$ cat src/rtl/fire_layer_sequencer_if.sv
// Handshake bundle between the expand3 sequencer, the layer datapath and the feature-map RAMs.
interface fire_layer_sequencer_if #(
  parameter int WOUT = 16,
  parameter int CHIN = 64
);
  localparam int IA_W = $clog2(WOUT * WOUT * CHIN);
  localparam int OA_W = $clog2(WOUT * WOUT);

  logic            start_i;
  logic            hold_i;
  logic            layer_sample_i;
  logic            layer_finish_i;
  logic            layer_en_o;
  logic [IA_W-1:0] ifm_addr_o;
  logic            ifm_pad_o;
  logic            ofm_wr_o;
  logic [OA_W-1:0] ofm_addr_o;
  logic            ram_feedback_o;
  logic            busy_o;
  logic            done_o;

  modport slave (
    input  start_i, hold_i, layer_sample_i, layer_finish_i,
    output layer_en_o, ifm_addr_o, ifm_pad_o, ofm_wr_o, ofm_addr_o,
           ram_feedback_o, busy_o, done_o
  );

  modport master (
    output start_i, hold_i, layer_sample_i, layer_finish_i,
    input  layer_en_o, ifm_addr_o, ifm_pad_o, ofm_wr_o, ofm_addr_o,
           ram_feedback_o, busy_o, done_o
  );
endinterface

$ cat src/rtl/fire_layer_sequencer.sv
// Raster-order tap sequencer for a 3x3/stride-1/pad-1 expand layer: issues IFM reads with
// border padding plus one flush slot per pixel, and turns layer samples into OFM writes.
module fire_layer_sequencer #(
  parameter int WOUT       = 16,
  parameter int CHIN       = 64,
  parameter int KERNEL_DIM = 3
) (
  input logic                   clk,
  input logic                   rst,
  fire_layer_sequencer_if.slave bus
);
  localparam int unsigned PAD  = (KERNEL_DIM - 1) / 2;
  localparam int          NPIX = WOUT * WOUT;
  localparam int          IA_W = $clog2(NPIX * CHIN);
  localparam int          OA_W = $clog2(NPIX);
  localparam int          RW   = (WOUT > 1) ? $clog2(WOUT) : 1;
  localparam int          KW   = (KERNEL_DIM > 1) ? $clog2(KERNEL_DIM) : 1;
  localparam int          CW   = (CHIN > 1) ? $clog2(CHIN) : 1;
  localparam int          SW   = OA_W + 1;

  typedef enum logic [2:0] {S_IDLE, S_RUN, S_DRAIN, S_FEEDBACK, S_DONE} state_t;

  state_t          r_state, w_state_nxt;
  logic [RW-1:0]   r_row, r_col, w_row_nxt, w_col_nxt;
  logic [KW-1:0]   r_ky, r_kx, w_ky_nxt, w_kx_nxt;
  logic [CW-1:0]   r_ch, w_ch_nxt;
  logic            r_flush, w_flush_nxt;
  logic [SW-1:0]   r_samples;
  logic            r_en, r_pad, r_wr;
  logic [IA_W-1:0] r_addr;
  logic [OA_W-1:0] r_ofm_addr;
  logic            w_start, w_issue, w_sample, w_last_pixel;

  // Borders are found from unsigned sums r+ky / c+kx against the padded window.
  function automatic logic tap_pad(input logic [RW-1:0] row, input logic [RW-1:0] col,
                                   input logic [KW-1:0] ky, input logic [KW-1:0] kx,
                                   input logic flush);
    int unsigned yy, xx;
    yy = 32'(row) + 32'(ky);
    xx = 32'(col) + 32'(kx);
    return flush || (yy < PAD) || (yy >= WOUT + PAD) || (xx < PAD) || (xx >= WOUT + PAD);
  endfunction

  function automatic logic [IA_W-1:0] tap_addr(input logic [RW-1:0] row, input logic [RW-1:0] col,
                                               input logic [KW-1:0] ky, input logic [KW-1:0] kx,
                                               input logic [CW-1:0] ch, input logic flush);
    int unsigned yy, xx;
    if (tap_pad(row, col, ky, kx, flush)) return '0;
    yy = 32'(row) + 32'(ky) - PAD;
    xx = 32'(col) + 32'(kx) - PAD;
    return IA_W'((yy * WOUT + xx) * CHIN + 32'(ch));
  endfunction

  assign w_start      = bus.start_i && (r_state == S_IDLE || r_state == S_DONE);
  assign w_issue      = (r_state == S_RUN) && !bus.hold_i;
  assign w_last_pixel = r_flush && (r_row == RW'(WOUT - 1)) && (r_col == RW'(WOUT - 1));
  assign w_sample     = bus.layer_sample_i && (r_samples != SW'(NPIX)) &&
                        (r_state == S_RUN || r_state == S_DRAIN || r_state == S_FEEDBACK);

  // Tap walk: ch innermost, then kx, then ky, then the flush slot, then the next pixel.
  always_comb begin
    // NOTE: every variable gets its default first so no path can infer a latch.
    w_row_nxt   = r_row;
    w_col_nxt   = r_col;
    w_ky_nxt    = r_ky;
    w_kx_nxt    = r_kx;
    w_ch_nxt    = r_ch;
    w_flush_nxt = r_flush;
    if (w_start) begin
      w_row_nxt   = '0;
      w_col_nxt   = '0;
      w_ky_nxt    = '0;
      w_kx_nxt    = '0;
      w_ch_nxt    = '0;
      w_flush_nxt = 1'b0;
    end else if (w_issue) begin
      if (r_flush) begin
        w_flush_nxt = 1'b0;
        if (r_col == RW'(WOUT - 1)) begin
          w_col_nxt = '0;
          w_row_nxt = (r_row == RW'(WOUT - 1)) ? '0 : r_row + RW'(1);
        end else begin
          w_col_nxt = r_col + RW'(1);
        end
      end else if (r_ch != CW'(CHIN - 1)) begin
        w_ch_nxt = r_ch + CW'(1);
      end else begin
        w_ch_nxt = '0;
        if (r_kx != KW'(KERNEL_DIM - 1)) begin
          w_kx_nxt = r_kx + KW'(1);
        end else begin
          w_kx_nxt = '0;
          if (r_ky != KW'(KERNEL_DIM - 1)) begin
            w_ky_nxt = r_ky + KW'(1);
          end else begin
            w_ky_nxt    = '0;
            w_flush_nxt = 1'b1;
          end
        end
      end
    end
  end

  always_comb begin
    w_state_nxt = r_state;
    unique case (r_state)
      S_IDLE, S_DONE: if (bus.start_i) w_state_nxt = S_RUN;
      S_RUN:          if (w_issue && w_last_pixel) w_state_nxt = S_DRAIN;
      S_DRAIN:        if (r_samples == SW'(NPIX) && bus.layer_finish_i) w_state_nxt = S_FEEDBACK;
      S_FEEDBACK:     w_state_nxt = S_DONE;
      default:        w_state_nxt = S_IDLE;
    endcase
  end

  always_ff @(posedge clk or negedge rst) begin
    if (!rst) begin
      r_state    <= S_IDLE;
      r_row      <= '0;
      r_col      <= '0;
      r_ky       <= '0;
      r_kx       <= '0;
      r_ch       <= '0;
      r_flush    <= 1'b0;
      r_samples  <= '0;
      r_en       <= 1'b0;
      r_pad      <= 1'b0;
      r_wr       <= 1'b0;
      r_addr     <= '0;
      r_ofm_addr <= '0;
    end else begin
      // NOTE: non-blocking assignments so every flop samples the pre-edge values.
      r_state <= w_state_nxt;
      r_row   <= w_row_nxt;
      r_col   <= w_col_nxt;
      r_ky    <= w_ky_nxt;
      r_kx    <= w_kx_nxt;
      r_ch    <= w_ch_nxt;
      r_flush <= w_flush_nxt;
      // Address leads enable/pad by one cycle to match the RAM read latency.
      r_addr  <= tap_addr(w_row_nxt, w_col_nxt, w_ky_nxt, w_kx_nxt, w_ch_nxt, w_flush_nxt);
      r_en    <= w_issue;
      r_pad   <= w_issue && tap_pad(r_row, r_col, r_ky, r_kx, r_flush);
      r_wr    <= w_sample;
      if (w_sample) r_ofm_addr <= r_samples[OA_W-1:0];
      if (w_start)       r_samples <= '0;
      else if (w_sample) r_samples <= r_samples + SW'(1);
    end
  end

  assign bus.layer_en_o     = r_en;
  assign bus.ifm_addr_o     = r_addr;
  assign bus.ifm_pad_o      = r_pad;
  assign bus.ofm_wr_o       = r_wr;
  assign bus.ofm_addr_o     = r_ofm_addr;
  assign bus.ram_feedback_o = (r_state == S_FEEDBACK);
  assign bus.busy_o         = (r_state == S_RUN) || (r_state == S_DRAIN);
  assign bus.done_o         = (r_state == S_DONE);
endmodule
$ cat src/flat_wrapper.sv
// flat-port wrapper written by rule: the top's interface ports become plain ports
module fire_layer_sequencer_flat 
#(
  parameter int WOUT       = 16,
  parameter int CHIN       = 64,
  parameter int KERNEL_DIM = 3
)
  (clk, rst, bus_start_i, bus_hold_i, bus_layer_sample_i, bus_layer_finish_i, bus_layer_en_o, bus_ifm_addr_o, bus_ifm_pad_o, bus_ofm_wr_o, bus_ofm_addr_o, bus_ram_feedback_o, bus_busy_o, bus_done_o);
  fire_layer_sequencer_if #(.WOUT(WOUT), .CHIN(CHIN)) bus_i ();
  input logic clk;
  input logic rst;
  input wire logic [$bits(bus_i.start_i)-1:0] bus_start_i;
  input wire logic [$bits(bus_i.hold_i)-1:0] bus_hold_i;
  input wire logic [$bits(bus_i.layer_sample_i)-1:0] bus_layer_sample_i;
  input wire logic [$bits(bus_i.layer_finish_i)-1:0] bus_layer_finish_i;
  output wire logic [$bits(bus_i.layer_en_o)-1:0] bus_layer_en_o;
  output wire logic [$bits(bus_i.ifm_addr_o)-1:0] bus_ifm_addr_o;
  output wire logic [$bits(bus_i.ifm_pad_o)-1:0] bus_ifm_pad_o;
  output wire logic [$bits(bus_i.ofm_wr_o)-1:0] bus_ofm_wr_o;
  output wire logic [$bits(bus_i.ofm_addr_o)-1:0] bus_ofm_addr_o;
  output wire logic [$bits(bus_i.ram_feedback_o)-1:0] bus_ram_feedback_o;
  output wire logic [$bits(bus_i.busy_o)-1:0] bus_busy_o;
  output wire logic [$bits(bus_i.done_o)-1:0] bus_done_o;
  assign bus_i.start_i = bus_start_i;
  assign bus_i.hold_i = bus_hold_i;
  assign bus_i.layer_sample_i = bus_layer_sample_i;
  assign bus_i.layer_finish_i = bus_layer_finish_i;
  assign bus_layer_en_o = bus_i.layer_en_o;
  assign bus_ifm_addr_o = bus_i.ifm_addr_o;
  assign bus_ifm_pad_o = bus_i.ifm_pad_o;
  assign bus_ofm_wr_o = bus_i.ofm_wr_o;
  assign bus_ofm_addr_o = bus_i.ofm_addr_o;
  assign bus_ram_feedback_o = bus_i.ram_feedback_o;
  assign bus_busy_o = bus_i.busy_o;
  assign bus_done_o = bus_i.done_o;
  fire_layer_sequencer #(.WOUT(WOUT), .CHIN(CHIN), .KERNEL_DIM(KERNEL_DIM)) u_core (.clk(clk), .rst(rst), .bus(bus_i));
endmodule
$ cat config.mk
export PLATFORM = ihp-sg13g2
export DESIGN_NAME = fire_layer_sequencer_flat
export DESIGN_NICKNAME = d
export VERILOG_FILES = /design/src/rtl/fire_layer_sequencer_if.sv /design/src/rtl/fire_layer_sequencer.sv /design/src/flat_wrapper.sv
export SDC_FILE = /design/constraint.sdc
export NUM_CORES = 1
export LEC_CHECK = 0
export BUFFER_PORTS_ARGS = -buffer_cell sg13g2_buf_2
export CORE_MARGIN = 20
export CORE_UTILIZATION = 55
export CTS_CLUSTER_SIZE = 6
export DETAILED_ROUTE_END_ITERATION = 8
export HOLD_SLACK_MARGIN = 0.02
export PLACE_DENSITY = 0.78
export SYNTH_ARGS = -nofsm -noshare
export SYNTH_HDL_FRONTEND = slang
export SYNTH_SLANG_ARGS = --single-unit
export TNS_END_PERCENT = 30
$ cat constraint.sdc
create_clock -name clk -period 2.2 [get_ports clk]
set_input_delay 0.33 -clock clk [delete_from_list [all_inputs] [get_ports clk]]
set_output_delay 0.33 -clock clk [all_outputs]
set_load 0.01 [all_outputs]
==> results of run 1 <==
[routing by layer]
metal	vias up	wire (um)	track usage
Metal4	2	663	0
Metal2	1705	7120	0.215
Metal5	-	20	0
Metal1	1793	-	-
Metal3	150	6000	0.122
[repair_timing]
item                                    4_1_cts  5_1_grt
gates resized for setup                       0       10
pin swaps                                     1        5
setup buffers                                 2        6
endpoints found under the setup margin        1       14
[sequential cells by signal, indices dropped and copies added (netlist names)]
register and flops:
u_core.r_row 4, u_core.r_state 3, u_core.r_kx 2, u_core.bus.ofm_wr_o 1, u_core.r_flush 1, u_core.r_col 4
u_core.bus.ofm_addr_o 8, u_core.r_samples 9, u_core.bus.ifm_pad_o 1, u_core.r_ch 6, u_core.bus.layer_en_o 1, u_core.r_ky 2
u_core.bus.ifm_addr_o 14
[per-stage QoR]
stage               setup TNS [ns]  cell area (um^2)  setup WS, ns  hold slack, ns
floorplan                        0              6840        0.0479           0.288
global placement         -0.000789              7260     -0.000789           0.270
detailed placement          -0.168              7260       -0.0807           0.276
CTS                              0              7410        0.0443           0.290
global route              -0.00996              7500      -0.00547           0.301
finish                           0              7500         0.133           0.286
[logic make-up after synthesis]
kind of cell | Yosys count | synth area share
and+or+nand+nor | 230 | 0.310
AOI/OAI and AO/OA | 70 | 0.109
buffers and inverters | 66 | 0.0817
DFF | 56 | 0.401
xor gates and xnor gates | 30 | 0.0637
muxes | 13 | 0.0347
[worst reg2reg max path, delay by kind of cell (launching register included)]
kind	cells	stage delay (ns)
DFF	1	0.19
and+or+nand+nor	5	0.57
AOI/OAI and AO/OA	3	0.42
muxes	1	0.21
buffers and inverters	4	0.57
[how the worst max path moves through the flow]
stage | from | end | slack (ns) | cells after the start
3_5_place_dp | bus_hold_i | u_core.bus.ifm_addr_o[13] | -0.08 | 12
2_1_floorplan | bus_hold_i | u_core.bus.ifm_addr_o[13] | 0.05 | 13
6_report | u_core.r_ch[3] | u_core.bus.ifm_addr_o[13] | 0.13 | 13
4_1_cts | u_core.r_ch[1] | u_core.bus.ifm_addr_o[13] | 0.04 | 11
5_1_grt | u_core.r_state[1] | u_core.r_samples[8] | -0.005 | 11
3_3_place_gp | bus_hold_i | u_core.bus.ifm_addr_o[13] | -0.0008 | 12
[layout make-up]
type	count	area, um^2
fill	635	4290
multi-input combinational	343	3560
sequential	56	2750
timing repair buffer	114	947
clock buffer	9	131
inverter	21	114
[cells in the mapped netlist (12+ instances only)]
library cell      n
sg13g2_nor2_1    61
sg13g2_dfrbpq_1  56
sg13g2_buf_1     34
sg13g2_nand2_1   34
sg13g2_nand3_1   24
sg13g2_o21ai_1   24
sg13g2_a21oi_1   21
sg13g2_inv_1     21
sg13g2_xnor2_1   20
sg13g2_and2_1    16
sg13g2_nor3_1    15
sg13g2_a221oi_1  14
sg13g2_nand4_1   13
sg13g2_nor4_1    13
sg13g2_mux2_1    12
[where the power goes]
part           internal (mW)  switching [mW]
registers               1.61          0.0921
clock network          0.152           0.225
logic                  0.232           0.308
==> run summary, run 1 <==
YOSYS
--------------------------------------------------------------------------------------------------------
Number of distinct library cells after synthesis                                                      36
Post-Syn Nets                                                                                        471
Yosys warning count                                                                                    1
Cell area after technology mapping                                                             6840 um^2
Post-synthesis area per instance                                                               14.7 um^2
Fraction of synthesized cell area taken by the top area cell type                                  0.401
Cells taking the most area after synthesis                                                  sg13g2_dfrbpq_1 (40%), sg13g2_nor2_1 (6.5%), sg13g2_xnor2_1 (4.2%), sg13g2_buf_1 (3.6%), sg13g2_nand2_1 (3.6%)
Post-synthesis sequential element count                                                               56
Sequential area share after synthesis                                                              0.401
Dominant cell type by area after synthesis                                                  sg13g2_dfrbpq_1
Synth Flop Type                                                                             sg13g2_dfrbpq_1
Instance count of the mapped netlist                                                                 465

CLOCKING
--------------------------------------------------------------------------------------------------------
H-tree depth                                                                                           3
Clock net sink count                                                                                  56
Clock insertion delay at the later pin of the skew report                                        0.24 ns
Cell chosen for the clock root                                                              sg13g2_buf_4
TritonCTS clock tree                                                                               built
Post-CTS clock slew at the launch and capture registers of the worst setup and hold paths        0.06 ns
Num CTS Buffers                                                                                        9
CTS Buffer Depth                                                                                       2
Hold buffer count at CTS                                                                               0

DETAILED ROUTING
--------------------------------------------------------------------------------------------------------
Via total after detailed routing                                                                    3650
Residual antenna-violating net count after detailed routing                                            0
Drt first pass iters                                                                                   4
Per-cell via count in the routed design                                                             6.72
Number of design rule violations left after detail routing                                             0
Iteration-0 DRC count of the detailed router                                                         244
Total length of routed wires                                                                     13.8 mm
Routed WL per cell                                                                               25.4 um

FLOORPLANNING
--------------------------------------------------------------------------------------------------------
Initial cell density of the core                                                                   0.580
Tap cell count                                                                                         0
DIE WIDTH                                                                                         152 um
Floorplan Core Area                                                                           11800 um^2
Y dimension of the die                                                                            152 um
I/O pins                                                                                              34
Overall die area                                                                              23000 um^2
Num rows                                                                                              28

TIMING
--------------------------------------------------------------------------------------------------------
Actual transition at the worst max-transition pin                                               0.259 ns
Post-route minimum period                                                                        2.07 ns
Fin. max-slew vios                                                                                     0
Max-fanout violation count                                                                             0
Final critical-path share of the clock period                                                      0.939
Max-Slew Margin vs Limit                                                                           0.897
Hold Vio Cnt, Final                                                                                    0
Final setup fails                                                                                      0
Fmax                                                                                           0.484 GHz
Largest clock skew in the final design                                                         0.0108 ns
RSZ-0062 raised after global routing                                                                true

WORST HOLD PATH
--------------------------------------------------------------------------------------------------------
Worst hold path stage count                                                                            2
Hold-critical path endpoint                                                                 u_core.bus.ofm_addr_o[7]
Beginning of the worst hold path                                                            u_core.bus.ofm_addr_o[7]
Type of the worst min-delay path                                                            flip-flop to flip-flop

GLOBAL ROUTE
--------------------------------------------------------------------------------------------------------
GR Util All Layers                                                                                0.0813
Global-route wire length before repair                                                           22.0 mm
Antenna violations before repair                                                                       0
Pin count of the biggest net entering global routing                                                   9
Overflow left after global routing                                                                     0
Via count of the first global-routing pass                                                          3462

STATUS
--------------------------------------------------------------------------------------------------------
Outcome                                                                                     finished clean

CRITICAL PATH
--------------------------------------------------------------------------------------------------------
Critical-path maximum fanout                                                                           8
Reg2reg path depth                                                                                    13
R2r setup slk                                                                                    0.13 ns
Source of the worst register-to-register timing path                                        u_core.r_ch[3]
Element type at the critical path end                                                          flip-flop
Data arrival time of the critical path                                                           2.17 ns
Crit-path cells                                                                             buf_1 -> and3_1 -> buf_1 -> buf_1 -> nand4_1 -> buf_1 -> a21oi_1 -> o21ai_1 -> and3_1 -> a221oi_1 -> mux2_1 -> and3_1 -> nor3_2
Slowest stage cell on the critical path                                                     sg13g2_mux2_1
Required time at the endpoint of the critical path                                               2.31 ns
Worst R2R End                                                                               u_core.bus.ifm_addr_o[13]
Largest incremental delay on the critical path                                                   0.21 ns
Number of buffers and inverters on the critical path                                                   4
Critical Setup Path Class                                                                   flip-flop to flip-flop
Crit path max-delay family                                                                  buffers and inverters
Type of element launching the critical path                                                    flip-flop
Most common cell on crit path                                                               sg13g2_buf_1

FINISH
--------------------------------------------------------------------------------------------------------
Core Util, Final                                                                                   0.636
Number of cells in the finished layout apart from fillers                                            543
Commonest non-fill, non-tap cell in the layout                                              sg13g2_buf_1
Ratio of cells with drive above 1 in the final layout                                              0.131
Most frequent cells in the layout                                                           sg13g2_buf_1 (70), sg13g2_nor2_1 (60), sg13g2_dfrbpq_1 (54)
Area Overhead vs Synth                                                                             9.66%
Number of antenna diodes                                                                               0
Post-layout net count                                                                                551

PLACEMENT
--------------------------------------------------------------------------------------------------------
Input/output buffers                                                                                  33
Placed wire-length estimate after detailed placement                                             10.8 mm
Placed Cells                                                                                         526
Routability congestion estimate                                                                    0.509

POWER
--------------------------------------------------------------------------------------------------------
Power density over the cells                                                                 349 nW/um^2
Maximum vdd drop                                                                                 6.24 mV
Leakage                                                                                           302 nW
Power consumption                                                                                2.62 mW

FLOW RUN
--------------------------------------------------------------------------------------------------------
Max-capacitance violation count                                                                        0

Power figures use the tool's default switching activity.
==> run 2: changes to the inputs <==
--- a/config.mk
+++ b/config.mk
@@ -7,11 +7,11 @@
 export LEC_CHECK = 0
 export BUFFER_PORTS_ARGS = -buffer_cell sg13g2_buf_2
 export CORE_MARGIN = 20
-export CORE_UTILIZATION = 55
+export CORE_UTILIZATION = 61
 export CTS_CLUSTER_SIZE = 6
 export DETAILED_ROUTE_END_ITERATION = 8
 export HOLD_SLACK_MARGIN = 0.02
-export PLACE_DENSITY = 0.78
+export PLACE_DENSITY = 0.82
 export SYNTH_ARGS = -nofsm -noshare
 export SYNTH_HDL_FRONTEND = slang
 export SYNTH_SLANG_ARGS = --single-unit
==> constraint.sdc (replaced) <==
create_clock -name clk -period 2.3 [get_ports clk]
set_input_delay 0.345 -clock clk [delete_from_list [all_inputs] [get_ports clk]]
set_output_delay 0.345 -clock clk [all_outputs]
set_load 0.01 [all_outputs]
==> run 2 against run 1 <==
Effect of this change: sequential power is 4% lower; worst hold slack better by 0.0027 ns; final cell count is 3.7% lower; non-clock buffer count is 20 lower; maximum frequency is 4.5% lower; utilization is 4.0 points higher; flip-flop and latch count stayed put.
==> run summary, run 2 (same netlist as run 1, synthesis figures left out) <==
STATUS
--------------------------------------------------------------------------------------------------------
Outcome                                                                                     finished clean

FLOORPLANNING
--------------------------------------------------------------------------------------------------------
Floorplan Core Area                                                                           10800 um^2   -8.6%
Y dimension of the die                                                                            146 um   -3.7%
Initial cell density of the core                                                                   0.635   +0.0543
I/O pins                                                                                              34   unchanged
Tap cell count                                                                                         0   unchanged
DIE WIDTH                                                                                         146 um   -3.7%
Num rows                                                                                              27   -3.6%
Overall die area                                                                              21300 um^2   -7.3%

TIMING
--------------------------------------------------------------------------------------------------------
Post-route worst hold slack                                                                     0.288 ns   +0.00267 ns
Fin. max-slew vios                                                                                     0   unchanged
Setup tns final                                                                                     0 ns   unchanged
Final setup fails                                                                                      0   unchanged
Hold Vio Cnt, Final                                                                                    0   unchanged
Actual transition at the worst max-transition pin                                               0.336 ns   +0.0771 ns
Largest clock skew in the final design                                                         0.0130 ns   +0.00224 ns
Max-fanout violation count                                                                             0   unchanged
Fmax                                                                                           0.462 GHz   -4.5%
Post-route minimum period                                                                        2.16 ns   +0.0977 ns
Final critical-path share of the clock period                                                      0.941   +0.00164
Worst path setup slack after routing                                                            0.136 ns   +0.00229 ns
Max-Slew Margin vs Limit                                                                           0.866   -0.0308

POWER
--------------------------------------------------------------------------------------------------------
Power consumption                                                                                2.48 mW   -5.1%
Maximum vdd drop                                                                                 3.49 mV   -44%
Power density over the cells                                                                 341 nW/um^2   -2.3%
Leakage                                                                                           249 nW   -18%

DETAILED ROUTING
--------------------------------------------------------------------------------------------------------
Total length of routed wires                                                                     13.3 mm   -3.4%
Per-cell via count in the routed design                                                             6.77   +0.75%
Iteration-0 DRC count of the detailed router                                                         314   +29%
Number of design rule violations left after detail routing                                             0   unchanged
Routed WL per cell                                                                               25.5 um   +0.26%
Residual antenna-violating net count after detailed routing                                            0   unchanged
Drt first pass iters                                                                                   4   unchanged
Via total after detailed routing                                                                    3542   -3.0%

CRITICAL PATH
--------------------------------------------------------------------------------------------------------
First element of the critical path                                                          u_core.r_state[2]
Type of element launching the critical path                                                    flip-flop
Timing endpoint of the critical path                                                        u_core.bus.ifm_addr_o[13]
Element type at the critical path end                                                          flip-flop
Source of the worst register-to-register timing path                                        u_core.r_state[2]
Required time at the endpoint of the critical path                                               2.42 ns   +0.11 ns
R2r setup slk                                                                                    0.14 ns   about the same
Critical Setup Path Class                                                                   flip-flop to flip-flop
Worst R2R End                                                                               u_core.bus.ifm_addr_o[13]
Critical-path maximum fanout                                                                           7   -1
Data arrival time of the critical path                                                           2.28 ns   +0.11 ns
Reg2reg path depth                                                                                    11   -2

FINISH
--------------------------------------------------------------------------------------------------------
Post-layout net count                                                                                531   -3.6%
Commonest non-fill, non-tap cell in the layout                                              sg13g2_nor2_1
Cell area after layout                                                                         7290 um^2   -2.9%
Core Util, Final                                                                                   0.676   +0.0397
Number of antenna diodes                                                                               0   unchanged
Ratio of cells with drive above 1 in the final layout                                              0.111   -0.0199
Area Overhead vs Synth                                                                             6.53%
Number of cells in the finished layout apart from fillers                                            523   -3.7%
Most frequent cells in the layout                                                           sg13g2_nor2_1 (61), sg13g2_buf_1 (57), sg13g2_dfrbpq_1 (56)
Flip-flop count of the largest register, all copies and words added                                   14   unchanged

WORST HOLD PATH
--------------------------------------------------------------------------------------------------------
Type of the worst min-delay path                                                            flip-flop to flip-flop

CLOCKING
--------------------------------------------------------------------------------------------------------
Postcts setup bufs                                                                                     0   -2
Num CTS Buffers                                                                                        9   unchanged
H-tree depth                                                                                           3   unchanged
Cell chosen for the clock root                                                              sg13g2_buf_4
CTS Buffer Depth                                                                                       2   unchanged
Clock net sink count                                                                                  56   unchanged
Hold buffer count at CTS                                                                               0   unchanged
Post-cts resize count                                                                                  0   unchanged
Post-CTS clock slew at the launch and capture registers of the worst setup and hold paths        0.05 ns   about the same
Clock insertion delay at the later pin of the skew report                                        0.24 ns   about the same
TritonCTS clock tree                                                                               built

PLACEMENT
--------------------------------------------------------------------------------------------------------
Routability congestion estimate                                                                    0.490   -3.8%
Placed Cells                                                                                         511   -2.9%
Input/output buffers                                                                                  33   unchanged
Cell area after placement                                                                      7130 um^2   -1.7%
Setup Slack @ Placement                                                                       0.00283 ns   +0.0835 ns
Placed wire-length estimate after detailed placement                                             10.4 mm   -3.6%

GLOBAL ROUTE
--------------------------------------------------------------------------------------------------------
GR Util All Layers                                                                                0.0842   +0.00282
Global-route wire length before repair                                                           21.0 mm   -4.4%
Via count of the first global-routing pass                                                          3320   -4.1%
Antenna violations before repair                                                                       0   unchanged
Pin count of the biggest net entering global routing                                                   9   unchanged
Overflow left after global routing                                                                     0   unchanged

FLOW RUN
--------------------------------------------------------------------------------------------------------
Max-capacitance violation count                                                                        0   unchanged

run 2: report_power, final:
group          internal [mW]  switching [mW]
Sequential              1.54          0.0914
Clock                  0.145           0.206
Combinational          0.216           0.290
Total                   1.90           0.587
run 2: critical path, cell delays in order, from the launching register on:
cell             delay (ns)
sg13g2_dfrbpq_1        0.24
sg13g2_nand2b_2        0.18
sg13g2_nor4_2          0.17
sg13g2_buf_1           0.18
sg13g2_and4_1          0.23
sg13g2_nor4_2          0.06
sg13g2_or4_1           0.24
sg13g2_a221oi_1        0.22
sg13g2_nor2_1          0.12
sg13g2_a221oi_1        0.20
sg13g2_a21oi_1         0.12
sg13g2_nor3_2          0.09
run 2: worst min path at each step:
stage / depth (start not counted) / start / to
6_report: 2 / u_core.bus.ofm_addr_o[5] / u_core.bus.ofm_addr_o[5]
5_1_grt: 2 / u_core.bus.ofm_addr_o[5] / u_core.bus.ofm_addr_o[5]
4_1_cts: 2 / u_core.bus.ofm_addr_o[5] / u_core.bus.ofm_addr_o[5]
3_5_place_dp: 2 / u_core.bus.ofm_addr_o[5] / u_core.bus.ofm_addr_o[5]
3_3_place_gp: 2 / u_core.bus.ofm_addr_o[5] / u_core.bus.ofm_addr_o[5]
2_1_floorplan: 2 / u_core.bus.ofm_addr_o[5] / u_core.bus.ofm_addr_o[5]
run 2: metal layers:
metal / wire length [um] / share of wire / vias to the layer above / track usage
Metal5: 11 / 0.00083 / - / 0
Metal4: 824 / 0.062 / 4 / 0.000866
Metal3: 5590 / 0.42 / 156 / 0.120
Metal2: 6900 / 0.52 / 1623 / 0.229
Metal1: - / - / 1759 / -
run 2: cell type report:
type                       count  area, um^2
fill                         555        3490
timing repair buffer          94         760
multi-input combinational    343        3540
inverter                      21         114
clock buffer                   9         131
sequential                    56        2740
==> run 3: changes to the inputs <==
==> constraint.sdc (replaced) <==
create_clock -name clk -period 2 [get_ports clk]
set_input_delay 0.3 -clock clk [delete_from_list [all_inputs] [get_ports clk]]
set_output_delay 0.3 -clock clk [all_outputs]
set_load 0.01 [all_outputs]
==> run 3 against run 2 <==
Effect of this change: the run now ends with negative setup slack unresolved; first-iteration DRC count increased by 7.0%; non-clock buffer count grew 100; largest cell class unchanged; cell area rose by 12%; wire length grew 15%; flip-flop and latch count did not move; die area unchanged; register-to-register slack got worse by 0.17 ns; clock skew fell by 0.0085 ns.
==> run summary, run 3 (same netlist as run 1, synthesis figures left out) <==
CLOCKING
--------------------------------------------------------------------------------------------------------
Post-CTS clock slew at the launch and capture registers of the worst setup and hold paths        0.05 ns   about the same
Clock insertion delay at the later pin of the skew report                                        0.23 ns   about the same
CTS Buffer Depth                                                                                       2   unchanged
Num CTS Buffers                                                                                        9   unchanged
Clock net sink count                                                                                  56   unchanged
TritonCTS clock tree                                                                               built
H-tree depth                                                                                           3   unchanged
Cell chosen for the clock root                                                              sg13g2_buf_4

GLOBAL ROUTE
--------------------------------------------------------------------------------------------------------
Pin count of the biggest net entering global routing                                                   9   unchanged
Global-route wire length before repair                                                           23.7 mm   +13%
Antenna violations before repair                                                                       0   unchanged
GR Util All Layers                                                                                0.0945   +0.0103
Overflow left after global routing                                                                     0   unchanged
Via count of the first global-routing pass                                                          3847   +16%

STATUS
--------------------------------------------------------------------------------------------------------
Violations in the final reports                                                             negative setup slack
Outcome                                                                                     finished with violations

CRITICAL PATH
--------------------------------------------------------------------------------------------------------
Required time at the endpoint of the critical path                                               2.11 ns   -0.31 ns
Most common cell on crit path                                                               sg13g2_buf_1
Reg2reg path depth                                                                                    14   +3
Slowest stage cell on the critical path                                                     sg13g2_nor4_2
Largest incremental delay on the critical path                                                   0.20 ns   -0.04 ns
R2r setup slk                                                                                   -0.03 ns   -0.17 ns
Data arrival time of the critical path                                                           2.14 ns   -0.14 ns
Critical-path maximum fanout                                                                           5   -2
Crit-path cells                                                                             or2_1 -> nor4_2 -> buf_2 -> buf_1 -> a221oi_1 -> nor2_2 -> or2_1 -> buf_1 -> buf_1 -> and3_1 -> nor2_1 -> a221oi_1 -> a21oi_1 -> nor3_2
Element type at the critical path end                                                          flip-flop
Critical Setup Path Class                                                                   flip-flop to flip-flop
Type of element launching the critical path                                                    flip-flop

TIMING
--------------------------------------------------------------------------------------------------------
Final setup fails                                                                                      1   +1
Max-Slew Margin vs Limit                                                                           0.882   +0.0160
RSZ-0062 raised after global routing                                                                true
Largest clock skew in the final design                                                        0.00451 ns   -0.00853 ns
Max-fanout violation count                                                                             0   unchanged
Post-route minimum period                                                                        2.03 ns   -0.131 ns
Post-route worst hold slack                                                                     0.296 ns   +0.00778 ns
Actual transition at the worst max-transition pin                                               0.296 ns   -0.0401 ns
Final critical-path share of the clock period                                                       1.02   +0.0757
Fmax                                                                                           0.492 GHz   +6.4%
Worst path setup slack after routing                                                          -0.0336 ns   -0.169 ns
Fin. max-slew vios                                                                                     0   unchanged
Hold Vio Cnt, Final                                                                                    0   unchanged

FINISH
--------------------------------------------------------------------------------------------------------
Commonest non-fill, non-tap cell in the layout                                              sg13g2_buf_1
Post-layout net count                                                                                631   +19%
Area Overhead vs Synth                                                                             19.0%
Ratio of cells with drive above 1 in the final layout                                              0.152   +0.0416
Most frequent cells in the layout                                                           sg13g2_buf_1 (131), sg13g2_nor2_1 (58), sg13g2_buf_2 (56), sg13g2_dfrbpq_1 (56), sg13g2_nand2_1 (32)
Flip-flop count of the largest register, all copies and words added                                   14   unchanged
Number of antenna diodes                                                                               0   unchanged

POWER
--------------------------------------------------------------------------------------------------------
Leakage                                                                                           211 nW   -15%
Maximum vdd drop                                                                                 4.59 mV   +31%
Power density over the cells                                                                 364 nW/um^2   +6.9%
Power consumption                                                                                2.97 mW   +19%

WORST HOLD PATH
--------------------------------------------------------------------------------------------------------
Type of the worst min-delay path                                                            input port to async pin

PLACEMENT
--------------------------------------------------------------------------------------------------------
Routability congestion estimate                                                                    0.514   +4.9%
Input/output buffers                                                                                  33   unchanged
Placed wire-length estimate after detailed placement                                             11.8 mm   +13%

FLOORPLANNING
--------------------------------------------------------------------------------------------------------
Initial cell density of the core                                                                   0.635   unchanged
Y dimension of the die                                                                            146 um   unchanged
DIE WIDTH                                                                                         146 um   unchanged
Num rows                                                                                              27   unchanged
Overall die area                                                                              21300 um^2   unchanged
I/O pins                                                                                              34   unchanged
Tap cell count                                                                                         0   unchanged
Floorplan Core Area                                                                           10800 um^2   unchanged

DETAILED ROUTING
--------------------------------------------------------------------------------------------------------
Post-route Metal2 wirelength                                                                     7.90 mm   +14%
Wire length on Metal4                                                                            1.09 mm   +32%
Metal3 WL post-DR                                                                                6.29 mm   +12%
Per-cell via count in the routed design                                                             6.48   -4.2%
Residual antenna-violating net count after detailed routing                                            0   unchanged
Drt first pass iters                                                                                   5   +1
Iteration-0 DRC count of the detailed router                                                         336   +7.0%
Number of design rule violations left after detail routing                                             0   unchanged
Routed WL per cell                                                                               24.5 um   -3.8%
Total length of routed wires                                                                     15.3 mm   +15%
Via total after detailed routing                                                                    4040   +14%

FLOW RUN
--------------------------------------------------------------------------------------------------------
Max-capacitance violation count                                                                        0   unchanged

==> run 3: path summary, 6_finish.rpt <==
kind,from,endpoint
worst min-delay path,rst,u_core.r_row[3]
max in group asynchronous,rst,u_core.r_ch[1]
worst max-delay path,u_core.r_state[1],u_core.bus.ifm_addr_o[13]
worst min register to register,u_core.bus.ofm_addr_o[7],u_core.bus.ofm_addr_o[7]
min in group clk,u_core.bus.ofm_addr_o[7],u_core.bus.ofm_addr_o[7]
worst max register to register,u_core.r_state[1],u_core.bus.ifm_addr_o[13]
==> run 3: worst max-delay path: cells and delay by family (launching register included) <==
kind                   cells  cell delay, ns
and+or+nand+nor            7            0.86
AOI/OAI and AO/OA          3            0.43
buffers and inverters      4            0.43
DFF                        1            0.19
==> run 3: through the flow <==
stage               utilization  instance area, um^2  setup WS, ns  setup TNS [ns]  std cells
finish                    0.755                 8140       -0.0336         -0.0336        623
global route              0.755                 8140        -0.145           -1.28        623
CTS                       0.736                 7930      0.000481               0        605
detailed placement        0.719                 7740        -0.235           -2.23        589
global placement          0.719                 7740        -0.131           -1.38        589
floorplan                     -                 6850        -0.113          -0.312        465
==> run 3: area by class of cell <==
| cell class | instances | area, um^2 |
|---|---|---|
| fill | 490 | 2640 |
| inverter | 21 | 114 |
| timing repair buffer | 194 | 1560 |
| multi-input combinational | 343 | 3590 |
| sequential | 56 | 2740 |
| clock buffer | 9 | 131 |
==> run 3: what timing repair did <==
action                                  in CTS  in global routing
endpoints found under the setup margin      12                 17
pin swaps                                    8                 27
setup buffers                                7                 18
resized for setup                            2                 16
hold buffers                                 0                  0
==> run 3: metal layers <==
| layer | part of all wire | global-route usage |
|---|---|---|
| Metal5 | 0.00052 | 0 |
| Metal4 | 0.071 | 0.00151 |
| Metal3 | 0.41 | 0.141 |
| Metal2 | 0.52 | 0.249 |
==> run 3: power by group <==
| group | internal (mW) | switching, mW |
|---|---|---|
| Sequential | 1.77 | 0.0893 |
| Clock | 0.166 | 0.222 |
| Combinational | 0.308 | 0.414 |
